===== src/rtl/out_port_arbiter.sv =====
`default_nettype none
// ============================================================================
// Module      : out_port_arbiter
// Description : Three-input round-robin output-port arbiter with destination
//               filtering, bounded bursts and a registered output flit stage.
// Revision    : 1.0 - initial release
// ============================================================================

module out_port_arbiter #(
    parameter int DataWidth = 32,
    parameter int DestMin   = 0,
    parameter int DestMax   = 0,
    parameter int MaxBurst  = 4
) (
    input  logic                 i_mclk,
    input  logic                 i_reset_n,
    input  logic [DataWidth-1:0] i_data1,
    input  logic [DataWidth-1:0] i_data2,
    input  logic [DataWidth-1:0] i_data3,
    input  logic                 i_data_valid1,
    input  logic                 i_data_valid2,
    input  logic                 i_data_valid3,
    output logic                 o_data_ready1,
    output logic                 o_data_ready2,
    output logic                 o_data_ready3,
    output logic [DataWidth-1:0] o_data,
    output logic                 o_data_valid,
    input  logic                 i_data_ready,
    output logic [1:0]           o_grant_src
);

    typedef enum logic [0:0] {
        ST_IDLE  = 1'b0,
        ST_GRANT = 1'b1
    } state_t;

    localparam logic [3:0]  C_BURST_LAST = 4'(MaxBurst - 1);
    localparam logic [31:0] C_DEST_MIN   = 32'(DestMin);
    localparam logic [31:0] C_DEST_MAX   = 32'(DestMax);

    state_t               state_q, state_d;
    logic [1:0]           last_q, last_d;
    logic [1:0]           grant_q, grant_d;
    logic [1:0]           grant_src_q, grant_src_d;
    logic [3:0]           burst_cnt_q, burst_cnt_d;
    logic [DataWidth-1:0] data_q, data_d;
    logic                 data_valid_q, data_valid_d;

    // Requester vectors are indexed by requester ID; slot 0 means "no grant".
    logic [DataWidth-1:0] w_data [4];
    logic [3:0]           w_valid;
    logic [3:0]           w_match;
    logic [3:0]           w_ready;
    logic                 w_load;
    logic                 w_transfer;
    logic [1:0]           w_cand1, w_cand2, w_cand3, w_sel;

    function automatic logic [1:0] next_id(input logic [1:0] id);
        return (id == 2'd3) ? 2'd1 : id + 2'd1;
    endfunction

    always_comb begin
        w_data[0] = '0;
        w_data[1] = i_data1;
        w_data[2] = i_data2;
        w_data[3] = i_data3;
        w_valid   = {i_data_valid3, i_data_valid2, i_data_valid1, 1'b0};
        w_load    = !data_valid_q || i_data_ready;
        w_match   = '0;
        w_ready   = '0;
        for (int k = 1; k < 4; k++) begin
            w_match[k] = w_valid[k]
                      && ({24'd0, w_data[k][DataWidth-1 -: 8]} >= C_DEST_MIN)
                      && ({24'd0, w_data[k][DataWidth-1 -: 8]} <= C_DEST_MAX);
            w_ready[k] = (state_q == ST_GRANT) && (grant_q == 2'(k))
                      && w_match[k] && w_load;
        end
        w_transfer = |w_ready;
    end

    // Search order starts just after the last owner so grants rotate.
    always_comb begin
        w_cand1 = next_id(last_q);
        w_cand2 = next_id(w_cand1);
        w_cand3 = next_id(w_cand2);
        w_sel   = 2'd0;
        if (w_match[w_cand1])      w_sel = w_cand1;
        else if (w_match[w_cand2]) w_sel = w_cand2;
        else if (w_match[w_cand3]) w_sel = w_cand3;
    end

    always_comb begin
        state_d      = state_q;
        last_d       = last_q;
        grant_d      = grant_q;
        grant_src_d  = grant_src_q;
        burst_cnt_d  = burst_cnt_q;
        data_d       = data_q;
        data_valid_d = data_valid_q;

        if (w_load) begin
            if (w_transfer) begin
                data_d       = w_data[grant_q];
                data_valid_d = 1'b1;
            end else begin
                data_valid_d = 1'b0;
            end
        end

        case (state_q)
            ST_IDLE: begin
                if (|w_match) begin
                    state_d     = ST_GRANT;
                    grant_d     = w_sel;
                    grant_src_d = w_sel;
                    burst_cnt_d = 4'd0;
                end
            end
            ST_GRANT: begin
                // A stalled output freezes the grant; otherwise a loaded cycle
                // without a transfer means the owner stopped matching.
                if (w_load) begin
                    if (w_transfer && (burst_cnt_q != C_BURST_LAST)) begin
                        burst_cnt_d = burst_cnt_q + 4'd1;
                    end else begin
                        state_d     = ST_IDLE;
                        last_d      = grant_q;
                        grant_d     = 2'd0;
                        grant_src_d = 2'd0;
                        burst_cnt_d = 4'd0;
                    end
                end
            end
            default: begin
                state_d = ST_IDLE;
            end
        endcase
    end

    always_ff @(posedge i_mclk or negedge i_reset_n) begin
        if (!i_reset_n) begin
            state_q      <= ST_IDLE;
            last_q       <= 2'd3;
            grant_q      <= 2'd0;
            grant_src_q  <= 2'd0;
            burst_cnt_q  <= 4'd0;
            data_q       <= '0;
            data_valid_q <= 1'b0;
        end else begin
            state_q      <= state_d;
            last_q       <= last_d;
            grant_q      <= grant_d;
            grant_src_q  <= grant_src_d;
            burst_cnt_q  <= burst_cnt_d;
            data_q       <= data_d;
            data_valid_q <= data_valid_d;
        end
    end

    assign o_data_ready1 = w_ready[1];
    assign o_data_ready2 = w_ready[2];
    assign o_data_ready3 = w_ready[3];
    assign o_data        = data_q;
    assign o_data_valid  = data_valid_q;
    assign o_grant_src   = grant_src_q;

endmodule

`default_nettype wire

===== config.mk =====
export PLATFORM = asap7
export DESIGN_NAME = out_port_arbiter
export DESIGN_NICKNAME = d
export VERILOG_FILES = /design/src/rtl/out_port_arbiter.sv
export SDC_FILE = /design/constraint.sdc
export NUM_CORES = 1
export LEC_CHECK = 0
export BUFFER_PORTS_ARGS = -buffer_cell BUFx4_ASAP7_75t_R
export CORE_UTILIZATION = 30
export CORNER = TC
export CTS_BUF_LIST = BUFx2_ASAP7_75t_R
export CTS_CLUSTER_SIZE = 25
export DETAILED_ROUTE_END_ITERATION = 8
export PLACE_DENSITY = 0.55
export SETUP_SLACK_MARGIN = 40.0
export SLEW_MARGIN = 0
export SYNTH_ARGS = -nofsm -noshare
export SYNTH_HDL_FRONTEND = slang
export SYNTH_SLANG_ARGS = --single-unit
export TNS_END_PERCENT = 5

===== constraint.sdc =====
# times in ps, capacitances in fF
create_clock -name i_mclk -period 350 [get_ports i_mclk]
set_input_delay 35 -clock i_mclk [delete_from_list [all_inputs] [get_ports i_mclk]]
set_output_delay 35 -clock i_mclk [all_outputs]
set_load 5 [all_outputs]

==> results.md, run 1 <==
- Diodes inserted: 0
- Synth Area per Inst: 0.135 µm²
- Max-cap viol count: 0
- Clock transition at path regs: 41 ps
- Die ar.: 170 µm²
- WL/cell: 1.96 µm
- Synth Register Bits: 42
- Synth Warn #: 1
- RSZ-0062 raised after global routing: yes
- Compound-Gate Fraction of Synth Area: 0.268
- Critical Path AT: 365 ps
- Via count: 3,240
- FFs w/ async S/R, synth: 1.00
- Switching share of power: 0.411
- Crit-path cells: BUFx3, OR5x1, OA211x2, OR3x2, BUFx12f, AO221x1, OA21x2
- Die height: 13.0 µm
- Final hold vios: 0
- GRT Resource Usage Total: 0.0770
- Dpl cells: 524
- Initial DRC count: 91
- Reg2Reg Depth: 7
- FILL cells: 667
- Sequential fraction of design power: 0.307
- XOR/XNOR share of the synthesized area: 0
- Area grow syn2layout: 51.8%
- Post-route ant nets: 0
- Final WS setup: 37.2 ps
- Clock sinks: 42
- CTS tree: built
- Final setup TNS: 0 ps
- Largest net degree at the start of global routing: 43
- Worst path slowest cell: DFFASRHQNx1
- Count leader, synth: INVx1
- Total power draw: 0.000739 W
- Root Buffer: BUFx2
- Cell count after synthesis: 271
- Adder-cell area share of the yosys netlist: 0.00359
- Slew @ Worst Pin: 128 ps
- # DRC: 0
- Vias/cell: 6.03
- Rows: 40
- F_max: 3.20 GHz
- Final #Nets: 558
- Largest family of logic cells by synthesized area: compound AO/OA/AOI/OAI gates
- Clock tree buffer depth: 2
- Final GP Congestion: 0.552
- GR Overflow Total: 0
- Core box area: 118 µm²
- Drt first pass iters: 4
- Crit end category: flip-flop
- Post-DP HPWL: 825 µm
- Largest fanout on the critical path: 33
- Post-synth top flop: DFFASRHQNx1
- Number of global-route vias before repair: 3,354
- Fin cells: 537
- Worst-Skew Late Latency: 56 ps
- Req. time, crit path: 402 ps
- Top cells by area, synth: DFFASRHQNx1 44%, AO221x1 9.6%, AND2x2 8.9%, OA21x2 7.3%, AO21x1 6.7%
- TritonCTS Buffers: 5
- Slew Viols, Final: 0
- Internal power: 0.000435 W
- Leading area contributor after synthesis: DFFASRHQNx1
- Share of cells above drive strength 1: 0.512
- Status: finished, final reports clean
- First-pass GRT wire length: 1650 µm
- Min Tclk post-route: 313 ps
- Reg2Reg Setup Slack: 37 ps
- Crit path kind: flip-flop to flip-flop
- Clock power frac: 0.089
- Die X: 13.0 µm
- Hold Slack: 13.0 ps
- DP Worst Slack: 22.0 ps
- Routed wire length: 1050 µm
- Pleak: 45.1 nW
- Port buffer count: 139
- Sw power: 0.000304 W
- Synth top area share: 0.436
- Commonest cells in the synthesized netlist: 47 x INVx1, 42 x DFFASRHQNx1, 37 x AND2x2, 28 x AO21x1, 26 x OA21x2
- Comb pwr share: 0.605
- Fin crit share: 0.894
- Worst path max stage delay: 75 ps
- H-tree Lvls: 2
- Worst slew margin: 0.601
- Initial Util: 0.308
- PwrDens: 13,300 nW/µm²
- Synthesized cell area: 36.5 µm²
- Clk_skew: 5.97 ps
- Io pins: 140
- Worst hold path type: primary input to asynchronous set/reset pin
- Crit path launch type: flip-flop
- Register area share after synthesis: 0.436
- Library cells used by synthesis: 24
- Simple-Gate Fraction of Synth Area: 0.200
- Final Setup Violations: 0
- Peak supply drop: 5440 µV
registers in the layout (all words and copies together) (netlist names):
register and flops:
o_grant_src 2, state_q 1, last_q 2, o_data 32, burst_cnt_q 4, o_data_valid 1
layer usage:
metal  wire (µm)  global-route usage  vias up
M1             -                   -     1266
M2           375               0.158     1669
M3           480               0.151      220
M4           121              0.0357       85
M5            76              0.0351        0
M6             0                   0        0
M7             0                   0        -
power by group through the flow:
| stage | logic (W) | registers [W] | clock network [W] |
|---|---|---|---|
| floorplan | 0.000301 | 0.000230 | 0 |
| global placement | 0.000439 | 0.000233 | 0 |
| detailed placement | 0.000440 | 0.000234 | 0 |
| CTS | 0.000451 | 0.000227 | 0.0000681 |
| global route | 0.000467 | 0.000230 | 0.0000716 |
| finish | 0.000447 | 0.000227 | 0.0000655 |
final cells by class:
type,instances,area (µm²),area share
tap,80,2.33,0.0421
timing repair buffer,151,15.4,0.278
clock inverter,3,0.204,0.00368
sequential,42,15.9,0.287
inverter,47,2.06,0.0371
clock buffer,5,0.365,0.00658
tie,42,1.84,0.0332
multi-input combinational,167,17.3,0.312
cell usage in the layout (no fill, tap or decap), types with 6 or more instances in the layout:
cell type and instances:
BUFx4 138, BUFx2 7, OR4x1 12, AND2x2 37, DFFASRHQNx1 42, BUFx3 9
OA21x2 26, AO221x1 24, INVx1 47, TIEHIx1 42, AO21x1 28, OR2x2 6
critical path, delay by kind of cell, from the launching register on:
| family | cells | cell delay, ps |
|---|---|---|
| compound gates | 3 | 96 |
| simple gates | 2 | 78 |
| flops | 1 | 75 |
| buf+inv | 2 | 55 |
worst paths after layout:
kind	from	endpoint
max	o_grant_src[1]$_DFFE_PN0P_	o_data[4]$_DFFE_PN0P_
min	i_reset_n	o_data[0]$_DFFE_PN0P_
max reg2reg	o_grant_src[1]$_DFFE_PN0P_	o_data[4]$_DFFE_PN0P_
min reg2reg	last_q[1]$_DFFE_PN1P_	last_q[1]$_DFFE_PN1P_
max in group asynchronous	i_reset_n	last_q[0]$_DFFE_PN1P_
min in group i_mclk	i_data_ready	o_data_valid$_DFFE_PN0P_
metrics by stage:
step	utilization	instance area, µm²
after detailed placement	0.458	54.3
final	0.468	55.4
after CTS	0.467	55.3
after floorplan	-	38.3
after global routing	0.468	55.4
after global placement	0.458	54.3
repair_timing:
action	4_1_cts	5_1_grt
setup endpoints to repair	30	31
endpoints found under the hold margin	40	1
pin swaps	2	0
hold buffers	1	1
setup buffers	3	0
resized for setup	5	0
cell families (layout without fill, tap and decap cells):
group / count (synthesis) / in the layout
AO/OA/AOI/OAI: 87 / 87
AND/OR/NAND/NOR: 79 / 79
buffers and inverters: 61 / 206
adder cells (fa/ha/maj): 1 / 1
flip-flops: 42 / 42
other: 1 / 42
Power figures use the tool's default switching activity.
==> run 2: changes to the inputs <==
CELL_PAD_IN_SITES_DETAIL_PLACEMENT = 1   (was default)
CELL_PAD_IN_SITES_GLOBAL_PLACEMENT = 1   (was default)
PLACE_DENSITY = 0.69   (was 0.55)
clock period = 340 ps   (was 350 ps; I/O delays follow)
==> run 2 against run 1 <==
  * Register-to-register slack got worse by 9 ps
  * Global-route usage increased by 0.19 points
  * Flip-flop and latch count unchanged
  * Largest cell class unchanged
  * Power increased by 2.8%
  * Critical path type unchanged
==> results.md, run 2 (same netlist as run 1, synthesis figures left out) <==
- Final GP Congestion: 0.551
- Switching share of power: 0.407
- Internal power: 0.000450 W
- Area grow syn2layout: 51.2%
- Status: finished, final reports clean
- Multi-input gate area: 17.3 µm²
- Worst reg2reg startpoint: o_grant_src[1]$_DFFE_PN0P_
- Largest net degree at the start of global routing: 43
- Clock power frac: 0.089
- Die ar.: 170 µm²
- GR Overflow Total: 0
- Final setup TNS: 0 ps
- Final Setup Violations: 0
- Req. time, crit path: 378 ps
- Clock sinks: 42
- Rows: 40
- Clock transition at path regs: 37 ps
- Comb pwr share: 0.603
- Dpl cells: 523
- Largest register FFs: 32
- Root Buffer: BUFx2
- Reg2Reg Depth: 6
- Vias/cell: 6.23
- Clk_skew: 4.55 ps
- First-pass GRT wire length: 1690 µm
- GRT Resource Usage Total: 0.0790
- Placed instance area: 54.2 µm²
- H-tree Lvls: 2
- # DRC: 0
- Initial DRC count: 90
- Initial Util: 0.308
- Number of global-route vias before repair: 3,465
- Crit-path cells: OR4x1, OR4x1, AND2x2, OR4x2, NAND2x1, AND3x1
- Diodes inserted: 0
- Die height: 13.0 µm
- Slew @ Worst Pin: 130 ps
- Post-DP HPWL: 846 µm
- PwrDens: 13,800 nW/µm²
- Largest fanout on the critical path: 7
- Fin crit share: 0.918
- CTS tree: built
- Via count: 3,326
- Die X: 13.0 µm
- Peak supply drop: 5340 µV
- Port buffer count: 139
- Total power draw: 0.000760 W
- Drt first pass iters: 4
- TritonCTS Buffers: 5
- CP most frequent cell: OR4x1
- Post-Route Utilization: 0.466
- Final Cell Area: 55.2 µm²
- Sw power: 0.000310 W
- Routed wire length: 1080 µm
- Share of cells above drive strength 1: 0.509
- Fin cells: 534
- Crit path kind: flip-flop to flip-flop
- Delay-heaviest family, CP: simple AND/OR/NAND/NOR gates
- Max-cap viol count: 0
- Slew Viols, Final: 0
- Final hold vios: 0
- Leading cell type in the layout, fill and taps excluded: BUFx4
- Core box area: 118 µm²
- Pleak: 44.6 nW
- Io pins: 140
- Crit end category: flip-flop
- Most frequent cells in the layout: 138 x BUFx4, 47 x INVx1, 42 x DFFASRHQNx1, 42 x TIEHIx1, 36 x AND2x2
- RSZ-0062 raised after global routing: yes
- Crit path launch type: flip-flop
- F_max: 3.20 GHz
- Sequential fraction of design power: 0.309
- Min Tclk post-route: 312 ps
- Post-route ant nets: 0
- Worst path max stage delay: 78 ps
- Critical path buffers and inverters: 0
- Clock tree buffer depth: 2
- Worst setup path start: o_grant_src[1]$_DFFE_PN0P_
- Worst hold path type: primary input to asynchronous set/reset pin
- FILL cells: 818
- WL/cell: 2.03 µm
- Worst-Skew Late Latency: 54 ps
- Final #Nets: 555
- Worst slew margin: 0.594
- Reg area: 15.9 µm²
- Crit. path cell count: 6
- Worst path slowest cell: DFFASRHQNx1
- Critical Path AT: 350 ps
==> run 2: stage by stage <==
| stage | setup slack [ps] | hold WS, ps |
|---|---|---|
| 5_1_grt | 20.3 | 13.4 |
| 6_report | 27.8 | 12.5 |
| 2_1_floorplan | 42.5 | 7.33 |
| 4_1_cts | 26.7 | 4.20 |
| 3_3_place_gp | 8.51 | 56.1 |
| 3_5_place_dp | 5.76 | 56.1 |
==> run 2: per-layer routing <==
| metal | share of wire | up-vias | routed length [µm] | track usage |
|---|---|---|---|---|
| M7 | 0 | - | 0 | 0 |
| M6 | 0 | 0 | 0 | 0 |
| M3 | 0.46 | 203 | 494 | 0.155 |
| M1 | - | 1260 | - | - |
| M4 | 0.10 | 87 | 110 | 0.0359 |
| M2 | 0.38 | 1776 | 406 | 0.166 |
| M5 | 0.066 | 0 | 71 | 0.0324 |
==> run 2: final cells by class <==
type,count,share of cell area
Inverter,47,0.0372
Multi-Input combinational cell,167,0.314
Clock inverter,1,0.00132
Clock buffer,7,0.00924
Tap cell,80,0.0422
Tie cell,42,0.0333
Timing Repair Buffer,148,0.275
Sequential cell,42,0.288
==> run 2: what timing repair did <==
item	CTS	global route
pin swaps	2	0
resized for setup	7	1
hold endpoints to repair	40	2
setup endpoints to repair	34	34
setup buffers	1	0
hold buffers	1	1
==> run 2: final timing paths <==
check / slack, ps / end
setup / recovery: 28 / burst_cnt_q[1]$_DFFE_PN0P_
hold / removal: 12 / o_data[1]$_DFFE_PN0P_
setup reg to reg: 28 / burst_cnt_q[1]$_DFFE_PN0P_
hold reg to reg: 60 / last_q[1]$_DFFE_PN1P_
max in group asynchronous: 246 / last_q[0]$_DFFE_PN1P_
min in group i_mclk: 18 / o_data_valid$_DFFE_PN0P_
==> run 2: power groups by stage <==
stage	combinational, W	sequential [W]	clock (W)
finish	0.000458	0.000234	0.0000676
detailed placement	0.000453	0.000242	0
floorplan	0.000310	0.000237	0
global route	0.000478	0.000238	0.0000744
global placement	0.000451	0.000240	0
CTS	0.000462	0.000235	0.0000705
==> run 2: worst register-to-register path, stage by stage, from the launching register on <==
cell	delay (ps)
DFFASRHQNx1	78
OR4x1	43
OR4x1	39
AND2x2	27
OR4x2	59
NAND2x1	23
AND3x1	28
==> run 3: changes to the inputs <==
ABC_AREA = 1   (was default)
CAP_MARGIN = 20   (was default)
PLACE_DENSITY = 0.67   (was 0.69)
==> run 3 against run 2 <==
  * Synthesized cell count grew 15%
  * Hold slack worse by 3.8 ps
  * Cell count rose by 10%
  * Sequential power fell by 59%
  * Power decreased by 55%
  * Maximum frequency grew 7.4%
  * Critical endpoint is now o_data_ready3
  * Highest routed layer unchanged
==> results.md, run 3 <==
- Post-synth top flop: DFFASRHQNx1
- CTS tree: built
- Worst hold path type: primary input to flip-flop
- Synth Register Bits: 42
- Sequential fraction of design power: 0.281
- Rows: 43
- Synth top area share: 0.384
- Fin crit share: 0.855
- Crit end category: primary output
- Min Tclk post-route: 291 ps
- Synthesized cell area: 41.5 µm²
- FILL cells: 930
- Critical Path AT: 257 ps
- TritonCTS Buffers: 5
- Post-DP HPWL: 936 µm
- Initial Util: 0.305
- RSZ-0062 raised after global routing: yes
- Sw power: 0.000154 W
- Crit path kind: flip-flop to primary output
- Final #Nets: 604
- Number of global-route vias before repair: 3,785
- Leading area contributor after synthesis: DFFASRHQNx1
- Clk_skew: 6.00 ps
- Worst path slowest cell: DFFASRHQNx1
- Peak supply drop: 1720 µV
- Leading cell type in the layout, fill and taps excluded: BUFx4
- Internal power: 0.000188 W
- Commonest cells in the synthesized netlist: 51 x INVx1, 49 x AND3x1, 42 x DFFASRHQNx1, 24 x AO221x1
- Initial DRC count: 107
- Final Setup Violations: 0
- Share of cells above drive strength 1: 0.419
- Clock tree buffer depth: 2
- Cell count after synthesis: 311
- H-tree Lvls: 2
- Area grow syn2layout: 48.0%
- F_max: 3.44 GHz
- Post-route ant nets: 0
- Drt first pass iters: 4
- Final setup TNS: 0 ps
- Final hold vios: 0
- Slew Viols, Final: 0
- Reg2Reg Depth: 9
- Die height: 13.8 µm
- Top cells by area, synth: DFFASRHQNx1 38%, AND3x1 10%, AO221x1 8.4%, INVx1 5.4%, NAND2x1 3.8%
- Fin cells: 589
- Clock sinks: 42
- Worst-Skew Late Latency: 59 ps
- Largest register FFs: 32
- Library cells used by synthesis: 31
- Via count: 3,738
- Total power draw: 0.000342 W
- PwrDens: 5560 nW/µm²
- Pleak: 58.1 nW
- # DRC: 0
- Worst hold path depth: 4
- Count leader, synth: INVx1
- Slew @ Worst Pin: 105 ps
- Port buffer count: 139
- Most frequent cells in the layout: 137 x BUFx4, 50 x INVx1, 49 x AND3x1, 42 x DFFASRHQNx1, 42 x TIEHIx1
- Clock power frac: 0.221
- Crit path launch type: flip-flop
- Io pins: 140
- Diodes inserted: 0
- GRT Resource Usage Total: 0.0804
- Vias/cell: 6.35
- Routed wire length: 1230 µm
- Clock transition at path regs: 43 ps
- FFs w/ async S/R, synth: 1.00
- Die ar.: 189 µm²
- Die X: 13.8 µm
- Worst path max stage delay: 76 ps
- Register area share after synthesis: 0.384
- Synth Warn #: 1
- Crit-path cells: INVx4, AO21x2, INVx4, NAND3x2, BUFx6f, INVx2, BUFx6f
- First-pass GRT wire length: 1950 µm
- Req. time, crit path: 306 ps
- Final GP Congestion: 0.554
- Worst slew margin: 0.671
- Dpl cells: 569
- Status: finished, final reports clean
- Largest fanout on the critical path: 3
- Comb pwr share: 0.499
- Largest net degree at the start of global routing: 40
- Reg2Reg Setup Slack: 53 ps
- WL/cell: 2.08 µm
- Synth Area per Inst: 0.133 µm²
- GR Overflow Total: 0
- Core box area: 136 µm²
- Max-cap viol count: 0
- Switching share of power: 0.451
- Root Buffer: BUFx2
==> run 3: cell count changes after synthesis, moves of 4 or more <==
cell     delta
AO21x1     -12
AO21x2     +12
NOR3x1      +5
NAND3x1     +4
NAND2x1    +15
OAI21x1    +12
INVx1       +4
AND3x1     +44
NOR2x1     +13
OR2x2       -4
OA21x2     -17
AND2x2     -36
OR4x1      -13
==> run 3: logic make-up (layout without fill, tap and decap cells) <==
group                  Yosys count  count (layout)  share of synthesized area
AO/OA/AOI/OAI                   82              82                      0.232
XOR/XNOR                         3               3                     0.0116
buffers and inverters           73             224                      0.103
flip-flops                      42              42                      0.384
other                            1              42                    0.00105
AND/OR/NAND/NOR                110             110                      0.270
==> run 3: power groups by stage <==
stage / sequential [W] / clock, W / combinational, W
finish: 0.0000958 / 0.0000755 / 0.000170
global route: 0.0000961 / 0.0000814 / 0.000179
CTS: 0.0000957 / 0.0000782 / 0.000170
detailed placement: 0.0000997 / 0 / 0.000161
global placement: 0.0000997 / 0 / 0.000160
floorplan: 0.0000983 / 0 / 0.000108
==> run 3: stage by stage <==
step           utilization  instance area (µm²)  hold slack, ps  worst slack (ps)
5_1_grt              0.452                 61.4            4.20              35.9
2_1_floorplan            -                 43.3            7.33              53.0
6_report             0.452                 61.4            8.67              49.3
3_3_place_gp         0.435                 59.2            55.8              48.8
3_5_place_dp         0.435                 59.2            56.6              43.3
4_1_cts              0.449                 61.1            6.31              31.9
==> run 3: final cells by class <==
class | count | area, µm² | area share
sequential | 42 | 15.9 | 0.259
inverter | 56 | 2.64 | 0.0430
tap | 86 | 2.51 | 0.0408
clock buffer | 5 | 0.365 | 0.00593
clock inverter | 3 | 0.496 | 0.00807
timing repair buffer | 160 | 16.3 | 0.265
multi-input combinational | 195 | 21.4 | 0.348
tie | 42 | 1.84 | 0.0299
==> run 3: final timing paths <==
| kind | start | endpoint |
|---|---|---|
| worst min register to register | o_grant_src[0]$_DFFE_PN0P_ | last_q[0]$_DFFE_PN1P_ |
| max in group asynchronous | i_reset_n | o_data[7]$_DFFE_PN0P_ |
| min in group asynchronous | i_reset_n | o_data[16]$_DFFE_PN0P_ |
| worst max register to register | o_data_valid$_DFFE_PN0P_ | o_data[22]$_DFFE_PN0P_ |
| worst max-delay path | o_data_valid$_DFFE_PN0P_ | o_data_ready3 |
| worst min-delay path | i_data_ready | o_data_valid$_DFFE_PN0P_ |
==> run 3: critical path: cells and delay by family (launching register included) <==
| kind | cells | cell delay [ps] |
|---|---|---|
| AOI/OAI and AO/OA | 1 | 28 |
| DFF | 1 | 76 |
| buffers and inverters | 5 | 73 |
| and+or+nand+nor | 1 | 17 |
==> run 3: per-layer routing <==
| metal | vias to the layer above | GRT usage | wire length (µm) | part of all wire |
|---|---|---|---|---|
| M4 | 75 | 0.0344 | 124 | 0.10 |
| M7 | - | 0 | 0 | 0 |
| M6 | 0 | 0 | 0 | 0 |
| M1 | 1393 | - | - | - |
| M5 | 0 | 0.0313 | 71 | 0.058 |
| M3 | 247 | 0.157 | 570 | 0.46 |
| M2 | 2023 | 0.172 | 459 | 0.37 |
==> run 3: repair_timing <==
item / 4_1_cts / 5_1_grt
endpoints found under the hold margin: 42 / 0
hold buffers: 3 / 0
setup buffers: 6 / 2
gates resized for setup: 5 / 5
pin swaps: 2 / 2
setup endpoints to repair: 17 / 17
gates cloned: 1 / 0
